File: src/rtl/usb_nrzi_line_encoder_if.sv
// Serial transmit bus between the bit stuffer side and the NRZI line encoder.
// master = upstream driver, slave = encoder; state_dbg exposes the encoder FSM.
interface usb_nrzi_line_encoder_if;
    logic       in_bit;
    logic       in_valid;
    logic       eop_req;
    logic       dp;
    logic       dm;
    logic       tx_oe;
    logic       busy;
    logic       err;
    logic [1:0] state_dbg;

    modport master (
        output in_bit, in_valid, eop_req,
        input  dp, dm, tx_oe, busy, err, state_dbg
    );

    modport slave (
        input  in_bit, in_valid, eop_req,
        output dp, dm, tx_oe, busy, err, state_dbg
    );
endinterface

File: src/rtl/usb_nrzi_line_encoder.sv
// USB transmit NRZI encoder with EOP (SE0 then J) generation and output-enable control.
// Define USB_NRZI_LOW_SPEED_EN to swap J/K polarity for low-speed signalling.
module usb_nrzi_line_encoder #(
    parameter int EOP_SE0_CYCLES = 2,
    parameter int EOP_J_CYCLES   = 1
) (
    input  logic                    clk,
    input  logic                    RST,
    usb_nrzi_line_encoder_if.slave  bus
);
    localparam logic [1:0] S_IDLE    = 2'd0;
    localparam logic [1:0] S_ACTIVE  = 2'd1;
    localparam logic [1:0] S_EOP_SE0 = 2'd2;
    localparam logic [1:0] S_EOP_J   = 2'd3;

    localparam logic [2:0] SE0_LOAD = 3'(EOP_SE0_CYCLES - 1);
    localparam logic [2:0] J_LOAD   = 3'(EOP_J_CYCLES - 1);

`ifdef USB_NRZI_LOW_SPEED_EN
    localparam logic J_DP = 1'b0;
`else
    localparam logic J_DP = 1'b1;
`endif

    logic [1:0] state_q, state_d;
    logic       level_q, level_d;   // 0 = J, 1 = K
    logic [2:0] cnt_q, cnt_d;
    logic       dp_q, dp_d;
    logic       dm_q, dm_d;
    logic       oe_q, oe_d;
    logic       err_q, err_d;
    logic       drive_k;
    logic       drive_se0;

    always_comb begin
        state_d   = state_q;
        level_d   = level_q;
        cnt_d     = cnt_q;
        err_d     = 1'b0;
        oe_d      = 1'b1;
        drive_k   = 1'b0;
        drive_se0 = 1'b0;
        case (state_q)
            S_IDLE: begin
                err_d = bus.eop_req;
                oe_d  = 1'b0;
                // First bit is encoded against the idle J reference.
                if (bus.in_valid) begin
                    state_d = S_ACTIVE;
                    level_d = ~bus.in_bit;
                    drive_k = ~bus.in_bit;
                    oe_d    = 1'b1;
                end
            end
            S_ACTIVE: begin
                if (bus.in_valid && !bus.in_bit) begin
                    level_d = ~level_q;
                end
                drive_k = level_d;
                if (bus.eop_req) begin
                    state_d = S_EOP_SE0;
                    cnt_d   = SE0_LOAD;
                end
            end
            S_EOP_SE0: begin
                drive_se0 = 1'b1;
                err_d     = bus.in_valid;
                if (cnt_q == 3'd0) begin
                    state_d = S_EOP_J;
                    cnt_d   = J_LOAD;
                end else begin
                    cnt_d = cnt_q - 3'd1;
                end
            end
            S_EOP_J: begin
                err_d = bus.in_valid;
                if (cnt_q == 3'd0) begin
                    state_d = S_IDLE;
                    level_d = 1'b0;
                end else begin
                    cnt_d = cnt_q - 3'd1;
                end
            end
            default: begin
                state_d = S_IDLE;
                level_d = 1'b0;
                cnt_d   = 3'd0;
                oe_d    = 1'b0;
            end
        endcase
        dp_d = drive_se0 ? 1'b0 : (drive_k ? ~J_DP : J_DP);
        dm_d = drive_se0 ? 1'b0 : (drive_k ? J_DP : ~J_DP);
    end

    always_ff @(posedge clk) begin
        if (RST) begin
            state_q <= S_IDLE;
            level_q <= 1'b0;
            cnt_q   <= 3'd0;
            dp_q    <= J_DP;
            dm_q    <= ~J_DP;
            oe_q    <= 1'b0;
            err_q   <= 1'b0;
        end else begin
            state_q <= state_d;
            level_q <= level_d;
            cnt_q   <= cnt_d;
            dp_q    <= dp_d;
            dm_q    <= dm_d;
            oe_q    <= oe_d;
            err_q   <= err_d;
        end
    end

    assign bus.dp        = dp_q;
    assign bus.dm        = dm_q;
    assign bus.tx_oe     = oe_q;
    assign bus.err       = err_q;
    assign bus.busy      = (state_q != S_IDLE);
    assign bus.state_dbg = state_q;
endmodule

File: src/flat_wrapper.sv
// flat-port wrapper written by rule: the top's interface ports become plain ports
module usb_nrzi_line_encoder_flat 
#(
    parameter int EOP_SE0_CYCLES = 2,
    parameter int EOP_J_CYCLES   = 1
)
  (clk, RST, bus_in_bit, bus_in_valid, bus_eop_req, bus_dp, bus_dm, bus_tx_oe, bus_busy, bus_err, bus_state_dbg);
  usb_nrzi_line_encoder_if bus_i ();
  input  logic clk;
  input  logic RST;
  input wire logic [$bits(bus_i.in_bit)-1:0] bus_in_bit;
  input wire logic [$bits(bus_i.in_valid)-1:0] bus_in_valid;
  input wire logic [$bits(bus_i.eop_req)-1:0] bus_eop_req;
  output wire logic [$bits(bus_i.dp)-1:0] bus_dp;
  output wire logic [$bits(bus_i.dm)-1:0] bus_dm;
  output wire logic [$bits(bus_i.tx_oe)-1:0] bus_tx_oe;
  output wire logic [$bits(bus_i.busy)-1:0] bus_busy;
  output wire logic [$bits(bus_i.err)-1:0] bus_err;
  output wire logic [$bits(bus_i.state_dbg)-1:0] bus_state_dbg;
  assign bus_i.in_bit = bus_in_bit;
  assign bus_i.in_valid = bus_in_valid;
  assign bus_i.eop_req = bus_eop_req;
  assign bus_dp = bus_i.dp;
  assign bus_dm = bus_i.dm;
  assign bus_tx_oe = bus_i.tx_oe;
  assign bus_busy = bus_i.busy;
  assign bus_err = bus_i.err;
  assign bus_state_dbg = bus_i.state_dbg;
  usb_nrzi_line_encoder #(.EOP_SE0_CYCLES(EOP_SE0_CYCLES), .EOP_J_CYCLES(EOP_J_CYCLES)) u_core (.clk(clk), .RST(RST), .bus(bus_i));
endmodule
File: config.mk
export PLATFORM = asap7
export DESIGN_NAME = usb_nrzi_line_encoder_flat
export DESIGN_NICKNAME = d
export VERILOG_FILES = /design/src/rtl/usb_nrzi_line_encoder_if.sv /design/src/rtl/usb_nrzi_line_encoder.sv /design/src/flat_wrapper.sv
export SDC_FILE = /design/constraint.sdc
export NUM_CORES = 1
export LEC_CHECK = 0
export BUFFER_PORTS_ARGS = -buffer_cell BUFx2_ASAP7_75t_R
export CAP_MARGIN = 15
export CORE_AREA = 1 1 5.1 5.3
export CORNER = TC
export CTS_CLUSTER_DIAMETER = 25
export DETAILED_ROUTE_END_ITERATION = 7
export DIE_AREA = 0 0 6.1 6.3
export GPL_TIMING_DRIVEN = 0
export PLACE_DENSITY = 0.81
export REMOVE_ABC_BUFFERS = 1
export SLEW_MARGIN = 20
export SYNTH_ARGS = -nofsm -noshare
export SYNTH_HDL_FRONTEND = slang
export SYNTH_SLANG_ARGS = --single-unit
File: constraint.sdc
# times in ps, capacitances in fF
create_clock -name clk -period 390 [get_ports clk]
set_input_delay 19.5 -clock clk [delete_from_list [all_inputs] [get_ports clk]]
set_output_delay 19.5 -clock clk [all_outputs]
set_load 1 [all_outputs]
* Yosys cells after proc, flatten, opt, wreduce, memory -nomap -nowiden
Cells that the tools add are included.
W data, S select, Z words.
** Cells by class
- Reduce and logical (&&, ||, !) cells :: 12
- $add $sub $neg :: 1
- Eq/ne operators :: 8
- Muxes and demuxes :: 22
- Bitwise operators :: 2
** Operator list (number)
- $mux W1 :: 10
- $mux W3 :: 3
- $pmux W3 S3 :: 1
- $mux W2 :: 4
- $pmux W2 S4 :: 1
- $ne A2 B2 Y1 const B :: 3
- $reduce_and A3 Y1 :: 2
- $reduce_bool A3 Y1 :: 2
- $eq A2 B2 Y1 const B :: 2
- $ne A2 B1 Y1 const B :: 2
- $pmux W1 S2 :: 2
- $reduce_and A4 Y1 :: 1
- $reduce_or A2 Y1 :: 2
- $logic_not A3 Y1 :: 1
- $pmux W1 S3 :: 1
- $sub A3 B1 Y3 const B :: 1
- $eq A2 B1 Y1 const B :: 1
- $logic_not A2 Y1 :: 1
- $not A1 Y1 :: 2
- $reduce_bool A2 Y1 :: 1
- $logic_and A1 B1 Y1 :: 1
- $logic_not A1 Y1 :: 1
** Storage, ports and cells
- Bits in registers :: 10
- Logic and storage cells :: 52

* Depth between registers and ports, before layout
Gate-level depths: netlist (run 1).
- Depth in word-level cells :: 6
- Depth in mapped cells :: 5
- Depth with buffers taken out :: 4

* Worst setup path after synthesis (run 1)
OpenSTA, ideal clock, no wires.
- Path kind :: reg-to-reg
- Start point :: register u_core.state_q[0] (netlist: u_core.bus.state_dbg[0])
- End point :: register u_core.dp_q (netlist: u_core.bus.dp)
- Required time :: 369.9 ps
- Buffers on the path :: 2
- Stages on the path, launching flop included :: 6
- Data arrival time :: 173.7 ps
- Setup time :: 20.1 ps
- Setup slack :: 196.3 ps
- Path through :: DFFHQNx1 BUFx12f OA211x2 OA211x2 BUFx3 NOR2x2
** On the way
- Cells in the longest elaborated chain, start to end :: 4
- Elaborated cells on any way between the ends :: 7
- Classes of those cells :: eq/ne (2); mux (4); reduce/logical (1)
** Ends and longest elaborated chain
- from (decl) :: line usb_nrzi_line_encoder.sv:25 : logic [1:0] state_q, state_d;
- from (signal assigned) :: line usb_nrzi_line_encoder.sv:105 : state_q <= state_d;
- $eq A2 B1 Y1 or $logic_not A2 Y1 (tied branches) :: line usb_nrzi_line_encoder.sv:43 : case (state_q)
- $pmux W1 S2 :: line usb_nrzi_line_encoder.sv:43
- $mux W1 :: line usb_nrzi_line_encoder.sv:91 : dp_d = drive_se0 ? 1'b0 : (drive_k ? ~J_DP : J_DP);
- $mux W1 (*) :: line usb_nrzi_line_encoder.sv:91
- to (signal assigned) :: line usb_nrzi_line_encoder.sv:108 : dp_q <= dp_d;
- to (decl) :: line usb_nrzi_line_encoder.sv:28 : logic dp_q, dp_d;
Mark *: on every way between the ends. The rest lies on a longest branch, timed or not.
A chain may end at the register's enable or synchronous reset.

* Final worst setup path (run 1)
- Start point :: register u_core.state_q[1] (netlist: u_core.bus.state_dbg[1])
- End point :: output port bus_state_dbg[1]
** RTL lines
- to (decl) :: line flat_wrapper.sv:19 : output wire logic [$bits(bus_i.state_dbg)-1:0] bus_state_dbg;
No word-level cell between the ends.

==> results of run 1 <==
## routing by layer
layer	track usage, %	up-vias	part of all wire (%)	routed length [um]
M6	0	0	0	0
M3	7.24	21	42	45
M1	-	219	-	-
M2	7.64	281	37	40
M5	4.03	0	7.5	8
M7	0	-	0	0
M4	2.64	7	10	11
## stage by stage
stage / cells / power (mW) / setup WS (ps) / cell area [um^2] / hold slack (ps)
6_report: 99 / 0.0702 / 150 / 9.21 / 2.61
5_1_grt: 99 / 0.0726 / 139 / 9.21 / 1.96
4_1_cts: 99 / 0.0706 / 149 / 9.21 / 1.72
3_5_place_dp: 96 / 0.0541 / 159 / 9.00 / 46.1
3_3_place_gp: 96 / 0.0538 / 159 / 9.00 / 45.2
2_1_floorplan: 55 / 0.0493 / 171 / 7.32 / 14.2
## kinds of logic after synthesis
kind of cell / Yosys count
buf+inv: 13
xor+xnor: 1
simple gates: 15
flops: 10
compound gates: 20
## area by class of cell
type	count	area, um^2	share of cell area (%)
multi-input cells	36	3.91	42.4
flip-flops and latches	10	2.92	31.6
well taps	30	0.875	9.49
repair buffers	11	0.802	8.70
inverters	9	0.496	5.38
clock buffers	3	0.219	2.37
## power breakdown
part | switching [mW] | internal (mW) | total (mW)
Combinational | 0.00735 | 0.00833 | 0.0157
Clock | 0.00933 | 0.00791 | 0.0172
Sequential | 0.00367 | 0.0336 | 0.0372
## Yosys cell counts (2+ instances only)
master	number
AND3x1	4
INVx1	8
AOI211x1	2
OA211x2	5
AND2x2	2
OAI21x1	3
AOI21x1	3
AO21x1	5
NAND2x1	5
DFFHQNx1	10
OR3x1	2
BUFx3	2
## path summary, 6_finish.rpt
| kind | to | from | cells after the start |
|---|---|---|---|
| worst max register to register | u_core.cnt_q[1] | u_core.bus.state_dbg[1] | 4 |
| worst min register to register | u_core.level_q | u_core.level_q | 1 |
| worst max-delay path | bus_state_dbg[1] | u_core.bus.state_dbg[1] | 2 |
| worst min-delay path | u_core.cnt_q[0] | RST | 2 |
## sequential cells by signal (all words and copies together), names as in the netlist
signal and cells:
u_core.bus.err 1, u_core.bus.tx_oe 1, u_core.bus.state_dbg 2, u_core.bus.dm 1
u_core.cnt_q 3, u_core.bus.dp 1, u_core.level_q 1
==> flow_summary.json, run 1 <==
{
  "status": "finished clean",
  "clock-sinks": 10,
  "root_buffer": "BUFx2",
  "synth_xor_area_share_pct": 2.05,
  "fin_util_pct": 56.2,
  "hpwl_um": 84.1,
  "syn2layout_area_growth_pct": 17.7,
  "start_util_pct": 47.7,
  "ys_seq_elements": 10,
  "maxCapViolations": 0,
  "vias": 528,
  "grt_pass1_wl_um": 200,
  "core_um2": 16.4,
  "drtIter0Drc": 13,
  "clk_latency_ps": 38,
  "relSlewSlack_pct": 60.4,
  "wl_per_cell_um": 1.08,
  "final_cell_mix": "BUFx2, DFFHQNx1, INVx1",
  "setup_viol": 0,
  "fmax_mhz": 4160,
  "cp_top_family": "flip-flops",
  "clockBufferDepth": 2,
  "synth_top_area_share_pct": 37.2,
  "cts_tree": "done",
  "crit_required_ps": 371,
  "synth_top_area_cell": "DFFHQNx1",
  "cp_max_fo": 16,
  "critical_path.startpoint_type": "register",
  "layout-drive-gt1-share_pct": 36.2,
  "drc_errors": 0,
  "nets": 76,
  "worstPathArrival_ps": 221,
  "crit_buf_inv": 2,
  "avgSynthCellArea_um2": 0.133,
  "grt_max_degree": 17,
  "dieArea_um2": 38.4,
  "final_common_cell": "BUFx2",
  "post-route-min-period_ps": 240,
  "leakagePower_nw": 7.18,
  "cts_buffers": 3,
  "synth_warnings": 1,
  "path_cells": "INVx1 > BUFx2",
  "setup_tns_ps": 0,
  "grt_pass1_vias": 518,
  "viasPerCell": 5.33,
  "worstSetupEndpointType": "output port",
  "min_period_over_period_pct": 61.6,
  "pin_count": 12,
  "grt_use_total_pct": 4.30,
  "power_density_nw_per_um2": 7610,
  "drv_slew": 0,
  "cts_resized": 0,
  "yosys.area_share.simple_pct": 17.5,
  "path_class": "register to output port",
  "ir_drop_uv": 1820,
  "max_slew.worst_pin.slew_ps": 127,
  "rows": 15,
  "synthCells": 59,
  "path_clk_slew_ps": 17,
  "synthDistinctLibCells": 20,
  "synthArstFlopShare_pct": 0,
  "syn_area_um2": 7.83,
  "crit_path_top_delay_cell": "DFFHQNx1",
  "synth_compound_area_share_pct": 30.4,
  "die_y_um": 6.30,
  "rsz0062_at_grt": "no",
  "fillers": 94,
  "postCtsSetupRepairBufs": 0,
  "r2r_slack_ps": 163,
  "cts_htree_levels": 1,
  "min_path_type": "input pin to register",
  "finClkSkew_ps": 1.58,
  "slowest_delay_ps": 105,
  "ys.flop_type": "DFFHQNx1",
  "synth_comb_area_leader": "compound AO/OA/AOI/OAI gates",
  "drt_pass1_iterations": 2,
  "grt_overflow": 0,
  "synth_adder_area_share_pct": 0,
  "drt_wl_total_um": 107,
  "synth_area_leaders": "DFFHQNx1, OA211x2, AO21x1",
  "portBuffers": 11,
  "antenna_left": 0,
  "hold_viol": 0,
  "cts_hold_buf": 0,
  "seq_area_frac_synth_pct": 37.2,
  "die_w_um": 6.10,
  "finalWeightedCongestion": 0.459,
  "n_antenna_cell": 0
}
Power figures use the tool's default switching activity.
==> run 2, diff against run 1 <==
--- a/config.mk
+++ b/config.mk
@@ -7,13 +7,13 @@
 export LEC_CHECK = 0
 export BUFFER_PORTS_ARGS = -buffer_cell BUFx2_ASAP7_75t_R
 export CAP_MARGIN = 15
-export CORE_AREA = 1 1 5.1 5.3
+export CORE_MARGIN = 1
+export CORE_UTILIZATION = 47
 export CORNER = TC
 export CTS_CLUSTER_DIAMETER = 25
 export DETAILED_ROUTE_END_ITERATION = 7
-export DIE_AREA = 0 0 6.1 6.3
 export GPL_TIMING_DRIVEN = 0
-export PLACE_DENSITY = 0.81
+export PLACE_DENSITY = 0.82
 export REMOVE_ABC_BUFFERS = 1
 export SLEW_MARGIN = 20
 export SYNTH_ARGS = -nofsm -noshare
==> constraint.sdc (replaced) <==
# times in ps, capacitances in fF
create_clock -name clk -period 200 [get_ports clk]
set_input_delay 10 -clock clk [delete_from_list [all_inputs] [get_ports clk]]
set_output_delay 10 -clock clk [all_outputs]
set_load 1 [all_outputs]
==> flow_summary.json, run 2 (synthesis gave the netlist of run 1 again) <==
{
  "largest_reg_flops": 3,
  "drv_slew": 0,
  "maxCapViolations": 0,
  "drt_pass1_iterations": 1,
  "rows": 14,
  "critical_path.startpoint_type": "register",
  "leakagePower_nw": 8.40,
  "finClkSkew_ps": 2.35,
  "die_w_um": 6.08,
  "start_util_pct": 51.1,
  "path_class": "register to register",
  "die_y_um": 6.08,
  "clock-sinks": 10,
  "wl_per_cell_um": 1.17,
  "n_antenna_cell": 0,
  "portBuffers": 11,
  "grt_pass1_vias": 572,
  "hold_viol": 0,
  "layout-drive-gt1-share_pct": 44.7,
  "crit_required_ps": 229,
  "min_path_type": "input pin to register",
  "post-route-min-period_ps": 188,
  "crit_buf_inv": 2,
  "grt_use_total_pct": 4.64,
  "viasPerCell": 5.51,
  "status": "finished clean",
  "finalWeightedCongestion": 0.466,
  "cts_htree_levels": 1,
  "pin_count": 12,
  "cp_top_family": "compound AO/OA/AOI/OAI gates",
  "path_cells": "BUFx6f > INVx8 > AO21x1 > OA211x2 > AOI221x1",
  "hpwl_um": 86.6,
  "fillers": 79,
  "setup_viol": 0,
  "drtIter0Drc": 0,
  "crit_path_top_delay_cell": "DFFHQNx2",
  "timing.final.ws_setup_ps": 11.9,
  "dp_slack_ps": -32.4,
  "power_density_nw_per_um2": 15700,
  "root_buffer": "BUFx2",
  "drt_wl_total_um": 122,
  "fmax_mhz": 5320,
  "worstSetupEndpointType": "register",
  "total_power_uw": 155,
  "grt_max_degree": 10,
  "final_common_cell": "BUFx2",
  "min_period_over_period_pct": 94.1,
  "antenna_left": 0,
  "path_clk_slew_ps": 21,
  "cts_buffers": 3,
  "cp_max_fo": 8,
  "fin_hold_ws_ps": 1.42,
  "grt_overflow": 0,
  "ir_drop_uv": 3930,
  "rsz0062_at_grt": "no",
  "drc_errors": 0,
  "clockBufferDepth": 2,
  "syn2layout_area_growth_pct": 26.1,
  "core_um2": 15.3,
  "cts_tree": "done",
  "relSlewSlack_pct": 85.7,
  "clk_latency_ps": 40,
  "slowest_delay_ps": 59,
  "worstPathArrival_ps": 217,
  "fin_util_pct": 64.5,
  "grt_pass1_wl_um": 213,
  "largest_register": "u_core.cnt_q",
  "vias": 573,
  "dieArea_um2": 37.0,
  "max_slew.worst_pin.slew_ps": 45.9,
  "final_cell_mix": "BUFx2, INVx1, DFFHQNx1",
  "nets": 82
}
## run 2: layout make-up
class | count | area (um^2) | share of cell area (%)
multi-input cells | 36 | 3.91 | 39.6
flip-flops and latches | 10 | 2.95 | 29.8
repair buffers | 17 | 1.37 | 13.9
well taps | 28 | 0.816 | 8.27
inverters | 9 | 0.496 | 5.02
clock buffers | 4 | 0.335 | 3.40
## run 2: layer usage
| metal | wire, um | global-route usage, % | up-vias |
|---|---|---|---|
| M1 | - | - | 232 |
| M2 | 42 | 8.93 | 303 |
| M3 | 61 | 8.98 | 29 |
| M4 | 11 | 1.53 | 9 |
| M5 | 6 | 3.40 | 0 |
| M6 | 0 | 0 | 0 |
| M7 | 0 | 0 | - |
## run 2: final timing paths
check,from,endpoint,slack [ps],depth (start not counted)
worst max-delay path,u_core.bus.state_dbg[0],u_core.level_q,12,5
worst min-delay path,bus_in_valid,u_core.bus.tx_oe,1,2
worst max register to register,u_core.bus.state_dbg[0],u_core.level_q,12,5
worst min register to register,u_core.level_q,u_core.level_q,72,1
## run 2: stage by stage
stage          instance area (um^2)  TNS (ps)  instances
2_1_floorplan                  7.32     -36.3         55
3_3_place_gp                   8.94     -68.3         94
3_5_place_dp                   8.94     -75.4         94
4_1_cts                        9.64         0        102
5_1_grt                        9.87         0        104
6_report                       9.87         0        104
## run 2: repair_timing
action                                  4_1_cts  5_1_grt
endpoints found under the setup margin        8        1
hold endpoints to repair                      5        0
setup buffers                                 3        2
hold buffers                                  1        0
gates resized for setup                       2        0
## run 2: power breakdown
| part | internal, mW | leakage (nW) | total (mW) | switching [mW] |
|---|---|---|---|---|
| logic | 0.0198 | 5.71 | 0.0392 | 0.0194 |
| registers | 0.0654 | 2.34 | 0.0688 | 0.00337 |
| clock network | 0.0245 | 0.341 | 0.0467 | 0.0222 |
==> run 3, diff against run 2 <==
--- a/config.mk
+++ b/config.mk
@@ -15,6 +15,7 @@
 export GPL_TIMING_DRIVEN = 0
 export PLACE_DENSITY = 0.82
 export REMOVE_ABC_BUFFERS = 1
+export SETUP_SLACK_MARGIN = 15.0
 export SLEW_MARGIN = 20
 export SYNTH_ARGS = -nofsm -noshare
 export SYNTH_HDL_FRONTEND = slang
==> flow_summary.json, run 3 (synthesis gave the netlist of run 1 again) <==
{
  "dieArea_um2": 37.0,
  "die_w_um": 6.08,
  "drtIter0Drc": 5,
  "switching_power_uw": 45.1,
  "finalNonFillerCells": 105,
  "grt_use_total_pct": 4.76,
  "cts_htree_levels": 1,
  "max_slew.worst_pin.slew_ps": 60.8,
  "internal_power_uw": 111,
  "drt_wl_total_um": 120,
  "die_y_um": 6.08,
  "min_path_type": "input pin to register",
  "rsz0062_at_grt": "yes",
  "finClkSkew_ps": 2.56,
  "worstSetupEndpointType": "register",
  "wl_per_cell_um": 1.14,
  "cp_max_fo": 6,
  "fmax_mhz": 5370,
  "dr_wl_m4_um": 9,
  "final_cell_mix": "BUFx2, INVx1, DFFHQNx1",
  "critical_path.startpoint_type": "register",
  "wl_m3_um": 61,
  "power_density_nw_per_um2": 15600,
  "core_um2": 15.3,
  "r2r_start": "u_core.bus.state_dbg[0]",
  "startpoint": "u_core.bus.state_dbg[0]",
  "ir_drop_uv": 3850,
  "hold_start": "bus_in_valid",
  "grt_overflow": 0,
  "relSlewSlack_pct": 81.0,
  "drv_slew": 0,
  "n_antenna_cell": 0,
  "maxCapViolations": 0,
  "leakagePower_nw": 8.55,
  "clkPwrFrac_pct": 29.7,
  "power_frac_seq_pct": 45.5,
  "path_clk_slew_ps": 21,
  "clockBufferDepth": 2,
  "grt_pass1_wl_um": 218,
  "cts_buffers": 3,
  "viasPerCell": 5.37,
  "min_period_over_period_pct": 93.1,
  "pwr-share-comb_pct": 24.8,
  "finalWeightedCongestion": 0.466,
  "start_util_pct": 51.1,
  "r2r_slack_ps": 14,
  "status": "finished clean",
  "clk_latency_ps": 40,
  "setup_viol": 0,
  "final_common_cell": "BUFx2",
  "portBuffers": 11,
  "hpwl_um": 86.6,
  "worstPathArrival_ps": 214,
  "largest_reg_flops": 3,
  "dp.cells": 94,
  "drc_errors": 0,
  "p_sw_share_pct": 29.0,
  "layout-drive-gt1-share_pct": 46.8,
  "root_buffer": "BUFx2",
  "cts_tree": "done",
  "path_class": "register to register",
  "rows": 14,
  "setup_tns_ps": 0,
  "hold_viol": 0,
  "clock-sinks": 10,
  "grt_pass1_vias": 563,
  "crit_required_ps": 228,
  "drt_pass1_iterations": 2,
  "largest_register": "u_core.cnt_q",
  "antenna_left": 0,
  "pin_count": 12,
  "grt_max_degree": 8,
  "vias": 564,
  "nets": 83,
  "wl_m2_um": 43,
  "syn2layout_area_growth_pct": 27.9,
  "post-route-min-period_ps": 186
}
run 3: cell count changes in the layout (fill, tap and decap cells not counted), sizes merged:
cell  change
BUF       +1
run 3: worst paths after layout:
kind	end	cells past startpoint
worst max-delay path	u_core.level_q	4
worst min-delay path	u_core.bus.tx_oe	2
worst max register to register	u_core.level_q	4
worst min register to register	u_core.level_q	1
run 3: cell type report:
| type | count | area (um^2) |
|---|---|---|
| fillers | 79 | 5.29 |
| multi-input cells | 36 | 3.97 |
| flip-flops and latches | 10 | 2.95 |
| repair buffers | 18 | 1.46 |
| well taps | 28 | 0.816 |
| inverters | 9 | 0.496 |
| clock buffers | 4 | 0.335 |
run 3: timing repair:
action / 4_1_cts / 5_1_grt
hold endpoints to repair: 5 / 0
pin swaps: 1 / 1
hold buffers: 1 / 0
resized for setup: 2 / 2
setup buffers: 5 / 1
setup endpoints to repair: 10 / 7
run 3: power by group through the flow:
stage          Combinational, mW  Sequential (mW)  Clock [mW]
2_1_floorplan             0.0222           0.0739           0
3_3_place_gp              0.0304           0.0745           0
3_5_place_dp              0.0308           0.0746           0
4_1_cts                   0.0367           0.0707      0.0455
5_1_grt                   0.0406           0.0714      0.0477
6_report                  0.0387           0.0709      0.0462
run 3: critical path: stages (launching register included):
cell and delay (ps):
DFFHQNx2 83, BUFx6f 29, NAND2x2 8, OA211x2 38, AOI221x1 15
run 3: per-stage QoR:
stage / hold WS, ps / utilization (%) / total power [mW] / cell area (um^2) / worst slack (ps)
5_1_grt: 2.65 / 65.4 / 0.160 / 10.0 / 8.72
3_5_place_dp: 36.1 / 58.4 / 0.105 / 8.94 / -32.4
4_1_cts: 1.94 / 64.1 / 0.153 / 9.81 / 14.6
6_report: 2.11 / 65.4 / 0.156 / 10.0 / 13.7
2_1_floorplan: 4.71 / - / 0.0961 / 7.32 / -19.1
3_3_place_gp: 35.8 / 58.4 / 0.105 / 8.94 / -30.0
run 3: layer usage:
layer | GRT usage (%) | share of wire, % | vias up
M2 | 9.45 | 36 | 297
M6 | 0 | 0 | 0
M1 | - | - | 234
M5 | 3.40 | 5.0 | 0
M4 | 1.53 | 7.5 | 9
M7 | 0 | 0 | -
M3 | 9.07 | 51 | 24
